`src/rtl/sram_ctrl_pkg.sv`:
```
// Shared definitions for the SRAM1RW request controller: state encoding and the
// idle (deselected) levels of the macro control pins.
package sram_ctrl_pkg;

    typedef enum logic [2:0] {
        ST_IDLE    = 3'd0,
        ST_SETUP   = 3'd1,
        ST_STROBE  = 3'd2,
        ST_CAPTURE = 3'd3,
        ST_RESP    = 3'd4
    } state_t;

    localparam logic CSB_IDLE = 1'b1;
    localparam logic WEB_IDLE = 1'b1;
    localparam logic OEB_IDLE = 1'b1;
    localparam logic CE_IDLE  = 1'b0;

endpackage

```
`src/rtl/sram1rw_req_ctrl.sv`:
```
// Valid/ready request front-end for one SRAM1RW macro; every pin comes from a flop.
// Build option SRAM_CTRL_WR_RESP_EN: writes also return a response (resp_is_write=1).
//
// state   | meaning
// IDLE    | macro deselected, waiting for a request
// SETUP   | CSB low, A/WEB/I launched, CE low
// STROBE  | CE high for one cycle, macro samples on its rising edge
// CAPTURE | read only: OEB low, sram_O captured into resp_rdata
// RESP    | response held until resp_ready
module sram1rw_req_ctrl
    import sram_ctrl_pkg::*;
#(
    parameter int ADDR_W = 7,
    parameter int DATA_W = 64
) (
    input  logic              clock,
    input  logic              reset,
    input  logic              req_valid,
    output logic              req_ready,
    input  logic              req_write,
    input  logic [ADDR_W-1:0] req_addr,
    input  logic [DATA_W-1:0] req_wdata,
    output logic              resp_valid,
    input  logic              resp_ready,
    output logic [DATA_W-1:0] resp_rdata,
    output logic              resp_is_write,
    output logic [ADDR_W-1:0] sram_A,
    output logic              sram_CE,
    output logic              sram_WEB,
    output logic              sram_OEB,
    output logic              sram_CSB,
    output logic [DATA_W-1:0] sram_I,
    input  logic [DATA_W-1:0] sram_O
);

    state_t state, next_state;

    logic              ready_d, valid_d, ce_d, csb_d, oeb_d, web_d;
    logic [ADDR_W-1:0] a_d;
    logic [DATA_W-1:0] i_d, rdata_d;
    logic              accept;

    always_ff @(posedge clock) begin
        if (reset) state <= ST_IDLE;
        else       state <= next_state;
    end

    // sram_WEB still holds the operation type of the access in flight
    always_comb begin
        next_state = state;
        case (state)
            ST_IDLE:    if (req_valid && req_ready) next_state = ST_SETUP;
            ST_SETUP:   next_state = ST_STROBE;
            ST_STROBE: begin
                if (sram_WEB) next_state = ST_CAPTURE;
`ifdef SRAM_CTRL_WR_RESP_EN
                else          next_state = ST_RESP;
`else
                else          next_state = ST_IDLE;
`endif
            end
            ST_CAPTURE: next_state = ST_RESP;
            ST_RESP:    if (resp_ready) next_state = ST_IDLE;
            default:    next_state = ST_IDLE;
        endcase
    end

    // Pin values are decoded from next_state so the flops present them in that state.
    // A/WEB/I load only on accept and are otherwise held, so they never move around CE.
    always_comb begin
        accept  = (state == ST_IDLE) && (next_state == ST_SETUP);
        ready_d = (next_state == ST_IDLE);
        valid_d = (next_state == ST_RESP);
        ce_d    = (next_state == ST_STROBE) ? 1'b1 : CE_IDLE;
        oeb_d   = (next_state == ST_CAPTURE) ? 1'b0 : OEB_IDLE;
        csb_d   = (next_state == ST_SETUP || next_state == ST_STROBE ||
                   next_state == ST_CAPTURE) ? 1'b0 : CSB_IDLE;
        a_d     = accept ? req_addr   : sram_A;
        web_d   = accept ? ~req_write : sram_WEB;
        i_d     = accept ? req_wdata  : sram_I;
        rdata_d = resp_rdata;
        if (state == ST_CAPTURE)
            rdata_d = sram_O;
        else if (state == ST_STROBE && next_state == ST_RESP)
            rdata_d = '0;
    end

    always_ff @(posedge clock) begin
        if (reset) begin
            req_ready  <= 1'b0;
            resp_valid <= 1'b0;
            resp_rdata <= '0;
            sram_A     <= '0;
            sram_CE    <= CE_IDLE;
            sram_WEB   <= WEB_IDLE;
            sram_OEB   <= OEB_IDLE;
            sram_CSB   <= CSB_IDLE;
            sram_I     <= '0;
        end else begin
            req_ready  <= ready_d;
            resp_valid <= valid_d;
            resp_rdata <= rdata_d;
            sram_A     <= a_d;
            sram_CE    <= ce_d;
            sram_WEB   <= web_d;
            sram_OEB   <= oeb_d;
            sram_CSB   <= csb_d;
            sram_I     <= i_d;
        end
    end

`ifdef SRAM_CTRL_WR_RESP_EN
    always_ff @(posedge clock) begin
        if (reset) resp_is_write <= 1'b0;
        else       resp_is_write <= (next_state == ST_RESP) && !sram_WEB;
    end
`else
    assign resp_is_write = 1'b0;
`endif

endmodule
```
`config.mk`:
```
export PLATFORM = ihp-sg13g2
export DESIGN_NAME = sram1rw_req_ctrl
export DESIGN_NICKNAME = d
export VERILOG_FILES = /design/src/rtl/sram_ctrl_pkg.sv /design/src/rtl/sram1rw_req_ctrl.sv
export SDC_FILE = /design/constraint.sdc
export NUM_CORES = 1
export LEC_CHECK = 0
export BUFFER_PORTS_ARGS = -buffer_cell sg13g2_buf_1
export CAP_MARGIN = 20
export CORE_MARGIN = 30
export CORE_UTILIZATION = 45
export DETAILED_ROUTE_END_ITERATION = 6
export PLACE_DENSITY = 0.83
export SYNTH_ARGS = -nofsm -noshare
export SYNTH_HDL_FRONTEND = slang
export SYNTH_SLANG_ARGS = --single-unit
export TNS_END_PERCENT = 5
```
`constraint.sdc`:
```
create_clock -name clock -period 2.45 [get_ports clock]
set_clock_uncertainty 0.2 [all_clocks]
set_input_delay 0.49 -clock clock [delete_from_list [all_inputs] [get_ports clock]]
set_output_delay 0.49 -clock clock [all_outputs]
set_load 0.02 [all_outputs]
```
# Word-level counts from Yosys, hierarchy flattened

Cells that the tools add are included.

Bits in registers: 144
Logic and storage cells: 36

Muxes and demuxes: 9
Bitwise operators: 1
Equal/unequal tests: 8
Reduce and logical (&&, ||, !) cells: 8

Operator list:

| cell                 | number |
|---|---|
| $mux W64             | 2 |
| $pmux W3 S5          | 1 |
| $eq A3 B2 Y1 const B | 4 |
| $eq A3 B1 Y1 const B | 2 |
| $eq A3 B3 Y1 const B | 2 |
| $logic_not A3 Y1     | 2 |
| $mux W3              | 2 |
| $logic_and A1 B1 Y1  | 3 |
| $mux W1              | 3 |
| $logic_or A1 B1 Y1   | 2 |
| $mux W2              | 1 |
| $reduce_bool A2 Y1   | 1 |
| $not A1 Y1           | 1 |

# Depth between registers and ports, before layout

Gate-level depths: netlist (run 1).

Word-level depth: 7
Depth in mapped cells: 7

# Least setup slack after synthesis (run 1)

Ideal clock, no wire load.

Path type: input -> register
Start: in req_valid
End: reg sram_I[41]
Path buffers: 2
Data arrival time: 1.052 ns
Library setup time: 0.122 ns
Cell stages on the path: 5
Path slack: 1.076 ns
Data required time: 2.128 ns
Cell sequence: nand2_1 -> nor4_2 -> buf_4 -> buf_8 -> mux2_1

Cells in the longest elaborated chain, start to end: 5

Ends and longest elaborated chain:

| what                 | RTL line                | RTL |
|---|---|---|
| start, declared      | sram1rw_req_ctrl.sv:18  | `input logic req_valid,` |
| $logic_and A1 B1 Y1  | sram1rw_req_ctrl.sv:52  | `ST_IDLE: if (req_valid && req_ready) next_state = ST_SETUP;` |
| $mux W3              | sram1rw_req_ctrl.sv:52  |  |
| $pmux W3 S5          | sram1rw_req_ctrl.sv:51  | `case (state)` |
| $eq A3 B1 Y1         | sram1rw_req_ctrl.sv:71  | `accept = (state == ST_IDLE) && (next_state == ST_SETUP);` |
| $logic_and A1 B1 Y1  | sram1rw_req_ctrl.sv:71  |  |
| end signal, assigned | sram1rw_req_ctrl.sv:108 | `sram_I <= i_d;` |
| end, declared        | sram1rw_req_ctrl.sv:32  | `output logic [DATA_W-1:0] sram_I,` |

No other way between the ends.
A chain may end at the register's enable or synchronous reset.

# Final worst setup path (run 1)

Start: reg state[2]
End: reg resp_rdata[53]

Cells in the longest elaborated chain, start to end: 5
Elaborated cells between the ends (all ways): 12
Classes of those cells: eq/ne (5); mux (4); reduce/logical (3)

Ends and longest elaborated chain:

| what                                       | RTL line                | RTL |
|---|---|---|
| start, declared                            | sram1rw_req_ctrl.sv:36  | `state_t state, next_state;` |
| start signal, assigned                     | sram1rw_req_ctrl.sv:45  | `else state <= next_state;` |
| $eq A3 B3 Y1, or another cell as far along | sram1rw_req_ctrl.sv:51  |  |
| $pmux W3 S5                                | sram1rw_req_ctrl.sv:51  |  |
| $eq A3 B3 Y1                               | sram1rw_req_ctrl.sv:84  | `else if (state == ST_STROBE && next_state == ST_RESP)` |
| $logic_and A1 B1 Y1                        | sram1rw_req_ctrl.sv:84  |  |
| $reduce_bool A2 Y1 (no line)               | n/a                     |  |
| end signal, assigned                       | sram1rw_req_ctrl.sv:102 | `resp_rdata <= rdata_d;` |
| end, declared                              | sram1rw_req_ctrl.sv:25  | `output logic [DATA_W-1:0] resp_rdata,` |

Several ways; a longest one is shown, not always the timed one.

==> impl_metrics.yaml, run 1 <==
sta:
  slew_headroom_pct: 83.2
  fin_crit_sh_pct: 65.4
  whs_ns: 0.152
  finalHoldViolCount: 0
  tns_ns: 0
  fmax_mhz: 624
  setup_violations: 0
  drv_fanout: 1
  final_max_slew_viol_count: 0
  rsz0062_at_grt: "no"
  period_minus_slack_ns: 1.60
  tightest_slew_ns: 0.421
global_routing:
  grt_first_pass_wirelength_mm: 42.9
  grt_pass1_vias: 5470
  gr-total-overflow: 0
  grt_use_total_pct: 7.66
  grt_max_degree: 17
  antenna_found_initial: 0
place:
  hpwl_mm: 24.6
  portBuffers: 280
  gp_congestion: 0.625
outcome:
  violations: "fanout limit"
  run_status: "complete, but fails checks"
synth:
  yosysSeqAreaShare_pct: 57.0
  ys_top_cells_by_count: "206 x nor2b_1, 143 x dfrbpq_1, 136 x mux2_1"
  yosys.area.top_type: "dfrbpq_1"
  yosys_register_bits: 143
  synth_cells: 550
  netlist_top_cells_area: "dfrbpq_1 57%, mux2_1 20%, nor2b_1 15%"
  avgSynthCellArea_um2: 22.4
  ys_types: 22
  ys.flop_type: "dfrbpq_1"
  synth_warnings: 1
  synth_top_area_share_pct: 57.0
  synthesis.area_um2: 12300
  synth.most_common_cell: "nor2b_1"
critical_path:
  end_kind: "register"
  slowest_stage: "nand3b_1"
  start_kind: "register"
  critPathArrivalTime_ns: 1.64
  worstPathRequired_ns: 2.48
  critPathMaxStageDelay_ns: 0.40
  path_cells: "nand3b_1, buf_4, buf_1, mux2_1, nor2b_1"
  cp_top_family: "simple AND/OR/NAND/NOR gates"
  crit_fanout: 8
  crit_buf_inv: 2
  critPathKind: "reg2reg"
clock_tree:
  cts_buffers: 49
  clkLatencyLatePin_ns: 0.36
  htree_levels: 5
  holdBufCountCts: 0
  cts-root-buf: "buf_8"
  cts_tree: "built"
  cts-resized-gates: 0
  clkTransAtPathRegs_ns: 0.03
  cts.sinks: 143
  cts_setup_buffers: 0
  cts_buffer_depth: 3
hold_path:
  holdCritPathClass: "in2reg"
floorplan:
  core_area_um2: 26800
  dieWidth_um: 225
  die-area_um2: 50800
  pin_count: 282
  die_height_um: 225
  num_rows: 43
  start_util_pct: 45.9
  tap_cells: 0
route:
  antenna_left: 0
  top_layer_used: "Metal4"
  vias_per_cell: 4.73
  routedLengthmetal2_mm: 14.8
  wl_per_cell_um: 28.1
  drc: 0
  vias: 4989
  drtIter0Drc: 206
  wl_metal3_mm: 14.6
  dr.pass1.iters: 4
  metal4_wirelength_um: 283
  wirelength_mm: 29.7
power_and_ir_drop:
  ir_drop_uv: 3530
  p_int_mw: 5.53
  p_switching_mw: 1.13
  seqPwrFrac_pct: 50.3
  power_frac_comb_pct: 7.9
  power.share.switching_pct: 17.0
  leakage_nw: 734
  powerDensity_nw_per_um2: 399
  pwr-share-clk_pct: 41.8
job:
  maxCapViolations: 0
finish:
  n_antenna_cell: 0
  fin_util_pct: 62.3
  fin_nets: 1181
  drive_gt1_share_pct: 5.41
  syn2layout_area_growth_pct: 35.6
-- registers in the layout, summed over array words and instances, names as in the netlist --
| signal | flops |
|---|---|
| req_ready | 1 |
| state | 3 |
| sram_I | 64 |
| sram_WEB | 1 |
| sram_CE | 1 |
| resp_rdata | 64 |
| sram_CSB | 1 |
| sram_A | 7 |
| sram_OEB | 1 |
-- worst register-to-register path: stages, from the launching register on --
cell	delay, ns
dfrbpq_1	0.23
nand3b_1	0.40
buf_4	0.21
buf_1	0.16
mux2_1	0.18
nor2b_1	0.10
-- per-stage QoR --
stage	worst slack [ns]	std cells	area (µm²)	total power [mW]
final	0.849	1054	16700	6.66
after global routing	0.742	1054	16700	6.86
after CTS	0.833	1054	16700	6.70
after detailed placement	0.541	990	15100	3.90
after global placement	0.560	990	15100	3.89
after floorplan	1.08	692	13300	3.76
-- power by group through the flow --
stage	sequential, mW	combinational [mW]	clock, mW
after floorplan	3.43	0.328	0
final	3.35	0.528	2.78
after CTS	3.35	0.529	2.82
after global routing	3.36	0.572	2.93
after global placement	3.37	0.516	0
after detailed placement	3.37	0.524	0
-- layout make-up --
type,count,area [µm²]
Inverter,1,5.44
Clock inverter,15,81.6
Fill cell,1344,10100
Clock buffer,49,1500
Timing Repair Buffer,340,2500
Sequential cell,143,7010
Tie cell,144,1050
Multi-Input combinational cell,362,4530
-- kinds of logic (layout without fill, tap and decap cells) --
group	count (synthesis)	after routing	share of synthesized area, %
other	2	144	0.118
muxes	136	136	20.1
AOI/OAI and AO/OA	3	3	0.221
and+or+nand+nor	223	223	16.6
buffers and inverters	43	405	6.02
DFF	143	143	57.0
-- metal layers --
metal	track usage, %	vias to the layer above
Metal5	0	-
Metal4	0	0
Metal3	13.8	39
Metal2	17.1	2184
Metal1	-	2766
-- placed cells by master, fill, tap and decap left out, types with 3 or more instances in the layout --
cell type  synthesis  layout
mux2_1           136     136
buf_16             6      16
a21oi_1            3       3
buf_2             13       5
buf_1             11     333
nand2b_1           3       3
nand2_1            3       3
inv_1              1      16
tiehi              1     143
buf_8             10      34
dfrbpq_1         143     143
nor2b_1          206     206
-- worst paths after layout --
| path | start | to | slack, ns | depth (start not counted) |
|---|---|---|---|---|
| worst min-delay path | resp_ready | state[2]$_SDFF_PP0_ | 0.15 | 4 |
| worst max-delay path | state[2]$_SDFF_PP0_ | resp_rdata[53]$_SDFFE_PP0P_ | 0.85 | 5 |
| worst min register to register | req_ready$_SDFF_PP0_ | state[0]$_SDFF_PP0_ | 0.17 | 2 |
| worst max register to register | state[2]$_SDFF_PP0_ | resp_rdata[53]$_SDFFE_PP0P_ | 0.85 | 5 |
No activity file was read; power rests on OpenSTA's default activity.
==> run 2: changes to the inputs <==
PLACE_DENSITY = 0.86   (was 0.83)
clock period = 1.3 ns   (was 2.45 ns; I/O delays follow)
==> run 2 against run 1 <==
The flow still finishes with violations (fanout limit). Sequential share of layout area down 6.1 points. Final cell count up 15%. First-iteration DRC count up 47%. Routed wire length up 32%. Worst hold slack worse by 0.10 ns. Core utilization up 11 points. Highest routed layer unchanged.
==> impl_metrics.yaml, run 2 (synthesis gave the netlist of run 1 again) <==
outcome:
  run_status: "complete, but fails checks"
  violations: "fanout limit"
power_and_ir_drop:
  p_total_mw: 13.1
  ir_drop_uv: 4260
  powerDensity_nw_per_um2: 670
  power.share.switching_pct: 17.8
  power_frac_comb_pct: 11.0
  leakage_nw: 651
  p_int_mw: 10.8
  seqPwrFrac_pct: 48.3
  p_switching_mw: 2.34
  pwr-share-clk_pct: 40.7
route:
  drtIter0Drc: 302
  antenna_left: 0
  drc: 0
  dr.pass1.iters: 4
  vias_per_cell: 5.12
  vias: 6206
  wl_per_cell_um: 32.2
  wirelength_mm: 39.0
finish:
  layout_common_cells: "310 x buf_1, 205 x nor2b_1, 143 x tiehi"
  fin_nets: 1338
  final_cells: 1212
  drive_gt1_share_pct: 8.59
  syn2layout_area_growth_pct: 59.0
  reg.largest.list: "resp_rdata (64), sram_I (64), sram_A (7)"
  final_common_cell: "buf_1"
  num-fill-cells: 1010
clock_tree:
  cts_tree: "built"
  cts_buffer_depth: 3
  clkLatencyLatePin_ns: 0.36
  cts-root-buf: "buf_8"
  cts_buffers: 49
  htree_levels: 5
  cts.sinks: 143
  clkTransAtPathRegs_ns: 0.03
critical_path:
  cp_top_family: "buffers and inverters"
  critPathKind: "reg2reg"
  path_cells: "nand3b_1, buf_8, buf_2, buf_8, mux2_1, nor2b_1"
  worstPathRequired_ns: 1.33
  start_kind: "register"
  critPathMaxStageDelay_ns: 0.19
  end_kind: "register"
  crit_fanout: 7
  cp_common_cell: "buf_8"
  critPathArrivalTime_ns: 1.30
  slowest_stage: "dfrbpq_2"
  crit_buf_inv: 3
sta:
  slew_headroom_pct: 89.8
  setup_violations: 0
  tightest_slew_ns: 0.256
  drv_fanout: 1
  rsz0062_at_grt: "yes"
  final_max_slew_viol_count: 0
  fmax_mhz: 793
  fin_crit_sh_pct: 97.0
  period_minus_slack_ns: 1.26
  finalHoldViolCount: 0
global_routing:
  grt_use_total_pct: 10.1
  grt_first_pass_wirelength_mm: 55.4
  antenna_found_initial: 1
  grt_max_degree: 17
  grt_pass1_vias: 6490
  gr-total-overflow: 0
place:
  hpwl_mm: 25.5
  dp_cells: 1008
  gp_congestion: 0.618
  portBuffers: 280
job:
  maxCapViolations: 0
floorplan:
  die_height_um: 225
  num_rows: 43
  die-area_um2: 50800
  start_util_pct: 45.9
  dieWidth_um: 225
  pin_count: 282
  core_area_um2: 26800
  tap_cells: 0
hold_path:
  holdCritPathClass: "in2reg"
run 2: cell count changes in the layout (fill, tap and decap cells not counted), moves of 4 or more:
cell	before	now
dlygate4sd3_1	0	138
buf_1	333	310
buf_8	34	56
buf_2	5	19
buf_4	1	6
dfrbpq_1	143	139
dfrbpq_2	0	4
run 2: cell type report:
class	count	area, µm²	share of cell area, %
diodes	1	5.44	0.0279
inverters	1	5.44	0.0279
clock inverters	15	81.6	0.418
repair buffers	497	5350	27.4
tie cells	144	1050	5.35
multi-input cells	362	4540	23.2
clock buffers	49	1500	7.70
flip-flops and latches	143	7010	35.9
run 2: through the flow:
| step | hold slack, ns | util [%] | area (µm²) | TNS [ns] | setup WS [ns] |
|---|---|---|---|---|---|
| after floorplan | 0.124 | - | 13300 | 0 | 0.0846 |
| final | 0.0515 | 73.0 | 19500 | 0 | 0.0394 |
| after detailed placement | 0.144 | 58.5 | 15700 | -3.67 | -0.120 |
| after CTS | 0.0212 | 72.9 | 19500 | 0 | 0.0101 |
| after global routing | 0.0544 | 73.0 | 19500 | -0.0157 | -0.0117 |
| after global placement | 0.134 | 58.5 | 15700 | -3.17 | -0.0981 |
run 2: routing by layer:
layer   part of all wire, %  GRT usage [%]  up-vias  routed length, µm
Metal5                    0              0        -                  0
Metal4                  3.9          0.212        0               1530
Metal3                   41           15.0      199              16200
Metal2                   55           26.3     2919              21300
Metal1                    -              -     3088                  -
run 2: power by group through the flow:
stage | combinational, mW | clock, mW | sequential, mW
finish | 1.44 | 5.33 | 6.32
global placement | 1.10 | 0 | 6.35
floorplan | 0.618 | 0 | 6.46
detailed placement | 1.12 | 0 | 6.36
global route | 1.53 | 5.61 | 6.33
CTS | 1.39 | 5.32 | 6.31
run 2: worst reg2reg max path: stages (launching register included):
cell	delay, ns
dfrbpq_2	0.19
nand3b_1	0.17
buf_8	0.13
buf_2	0.09
buf_8	0.09
mux2_1	0.14
nor2b_1	0.12
run 2: final timing paths:
check	startpoint	to	slack [ns]	depth (start not counted)
worst max-delay path	state[2]$_SDFF_PP0_	resp_rdata[40]$_SDFFE_PP0P_	0.04	6
worst min-delay path	reset	sram_CE$_SDFF_PP0_	0.05	3
worst max register to register	state[2]$_SDFF_PP0_	resp_rdata[40]$_SDFFE_PP0P_	0.04	6
worst min register to register	state[1]$_SDFF_PP0_	sram_CE$_SDFF_PP0_	0.12	1
run 2: what timing repair did:
item | 4_1_cts | 5_1_grt
hold buffers | 138 | 0
setup buffers | 0 | 1
pin swaps | 0 | 1
gates resized for setup | 2 | 9
endpoints found under the setup margin | 1 | 43
hold endpoints to repair | 139 | 0
==> run 3: changes to the inputs <==
GPL_TIMING_DRIVEN = 0   (was not set)
PLACE_DENSITY = not set   (was 0.86)
PLACE_DENSITY_LB_ADDON = 0.15   (was not set)
==> run 3 against run 2 <==
The flow still finishes with violations (fanout limit). Die area unchanged. Flip-flop and latch count unchanged. Routed wire length down 12%. Clock power down 2%. Largest cell class unchanged. Largest power group unchanged.
==> impl_metrics.yaml, run 3 (synthesis gave the netlist of run 1 again) <==
clock_tree:
  cts_buffers: 49
  clkTransAtPathRegs_ns: 0.02
  cts_buffer_depth: 3
  cts.sinks: 143
  cts_tree: "built"
  htree_levels: 5
  clkLatencyLatePin_ns: 0.37
  cts-root-buf: "buf_8"
power_and_ir_drop:
  p_total_mw: 13.0
  powerDensity_nw_per_um2: 653
  leakage_nw: 623
  ir_drop_uv: 18000
critical_path:
  critPathArrivalTime_ns: 1.33
  end_kind: "register"
  critPathKind: "reg2reg"
  crit_fanout: 8
  reg2regPathDepth: 8
  slowest_stage: "dfrbpq_2"
  rr_endpoint: "resp_rdata[12]$_SDFFE_PP0P_"
  rrSetupSlack_ns: 0.01
  crit_cells: 8
  crit_buf_inv: 5
  path_cells: "nand3b_1, buf_4, buf_16, buf_16, buf_16, buf_16, mux2_1, nor2b_1"
  reg2reg_from: "state[0]$_SDFF_PP0_"
  cp_common_cell: "buf_16"
  start_kind: "register"
  worstPathRequired_ns: 1.34
  startpoint: "state[0]$_SDFF_PP0_"
  crit_end: "resp_rdata[12]$_SDFFE_PP0P_"
  cp_top_family: "buffers and inverters"
  critPathMaxStageDelay_ns: 0.21
floorplan:
  pin_count: 282
  tap_cells: 0
  die_height_um: 225
  dieWidth_um: 225
  core_area_um2: 26800
  start_util_pct: 45.9
  die-area_um2: 50800
  num_rows: 43
finish:
  regArea_um2: 7010
  final_cells: 1219
  fin_nets: 1346
  final_common_cell: "buf_1"
  fin_util_pct: 74.5
  reg.largest.list: "resp_rdata (64), sram_I (64), sram_A (7)"
  drive_gt1_share_pct: 9.02
  num-fill-cells: 1074
  layout_common_cells: "313 x buf_1, 202 x nor2b_1, 143 x tiehi"
  n_antenna_cell: 0
  syn2layout_area_growth_pct: 62.1
  multiInputGateArea_um2: 4550
global_routing:
  grtUsagemetal3_pct: 14.2
  grtUsagemetal4_pct: 0.220
  grt_use_total_pct: 8.92
  metal2_usage_pct: 22.2
  antenna_found_initial: 0
  grt_first_pass_wirelength_mm: 49.9
  grt_max_degree: 17
  grt-busiest-layer: "Metal2"
  grt_pass1_vias: 6329
  gr-total-overflow: 0
place:
  gp_congestion: 0.596
  dpl_worst_slack_ns: -0.698
  portBuffers: 279
  dp_cells: 1009
  hpwl_mm: 25.5
route:
  antenna_left: 0
  metal4_wirelength_um: 942
  wirelength_mm: 34.5
  vias_per_cell: 4.74
  wl_metal3_mm: 15.3
  drtIter0Drc: 252
  dr.pass1.iters: 5
  wl_per_cell_um: 28.3
  drc: 0
  vias: 5778
  routedLengthmetal2_mm: 18.3
sta:
  slew_headroom_pct: 90.2
  whs_ns: 0.0350
  fin_crit_sh_pct: 99.2
  period_minus_slack_ns: 1.29
  tightest_slew_ns: 0.247
  fmax_mhz: 776
  setup_ws_ns: 0.0109
  setup_violations: 0
  rsz0062_at_grt: "yes"
  finalHoldViolCount: 0
  drv_fanout: 1
  final_max_slew_viol_count: 0
hold_path:
  holdCritPathClass: "in2reg"
outcome:
  violations: "fanout limit"
  run_status: "complete, but fails checks"
job:
  maxCapViolations: 0
[run 3: cell types whose count changed in the layout (fill, tap and decap cells not counted), sizes merged]
cell,previous run,this run
dlygate4sd3,138,139
buf,408,415
antennanp,1,0
[run 3: timing repair]
action / in CTS / in global routing
resized for setup: 41 / 21
endpoints found under the setup margin: 131 / 82
hold buffers: 139 / 0
gates cloned: 0 / 0
setup buffers: 2 / 6
endpoints found under the hold margin: 140 / 0
pin swaps: 1 / 2
[run 3: stage by stage]
stage / area (µm²) / TNS, ns
2_1_floorplan: 13300 / 0
3_3_place_gp: 15300 / -0.294
3_5_place_dp: 15600 / -68.21
4_1_cts: 19700 / 0
5_1_grt: 19900 / -0.850
6_report: 19900 / 0
[run 3: area by class of cell]
cell class / instances / share of cell area (%)
buffer: 41 / 3.57
clock inverter: 15 / 0.410
inverter: 1 / 0.0273
multi-input combinational: 362 / 22.8
sequential: 143 / 35.2
clock buffer: 49 / 7.55
timing repair buffer: 464 / 25.2
tie: 144 / 5.25
[run 3: worst min-delay path, stage by stage]
cell and delay (ns):
buf_2 0.10, or3_1 0.10, or2_1 0.08
[run 3: power breakdown]
| part | internal (mW) | switching [mW] | total, mW |
|---|---|---|---|
| registers | 6.24 | 0.0654 | 6.31 |
| clock network | 3.68 | 1.57 | 5.25 |
| logic | 0.862 | 0.591 | 1.45 |
| total | 10.8 | 2.23 | 13.0 |
[run 3: worst min path at each step]
| stage | cells after the start | from | slack (ns) | end |
|---|---|---|---|---|
| finish | 3 | reset | 0.03 | sram_OEB$_SDFF_PP1_ |
| global route | 3 | reset | 0.02 | sram_OEB$_SDFF_PP1_ |
| CTS | 3 | reset | 0.01 | sram_OEB$_SDFF_PP1_ |
| detailed placement | 2 | req_ready$_SDFF_PP0_ | 0.14 | state[0]$_SDFF_PP0_ |
| global placement | 2 | req_ready$_SDFF_PP0_ | 0.16 | state[0]$_SDFF_PP0_ |
| floorplan | 1 | state[1]$_SDFF_PP0_ | 0.12 | sram_CE$_SDFF_PP0_ |
[run 3: per-layer routing]
layer   part of all wire (%)  vias to the layer above
Metal5                     0                        -
Metal1                     -                     3104
Metal3                    44                       87
Metal2                    53                     2585
Metal4                   2.7                        2
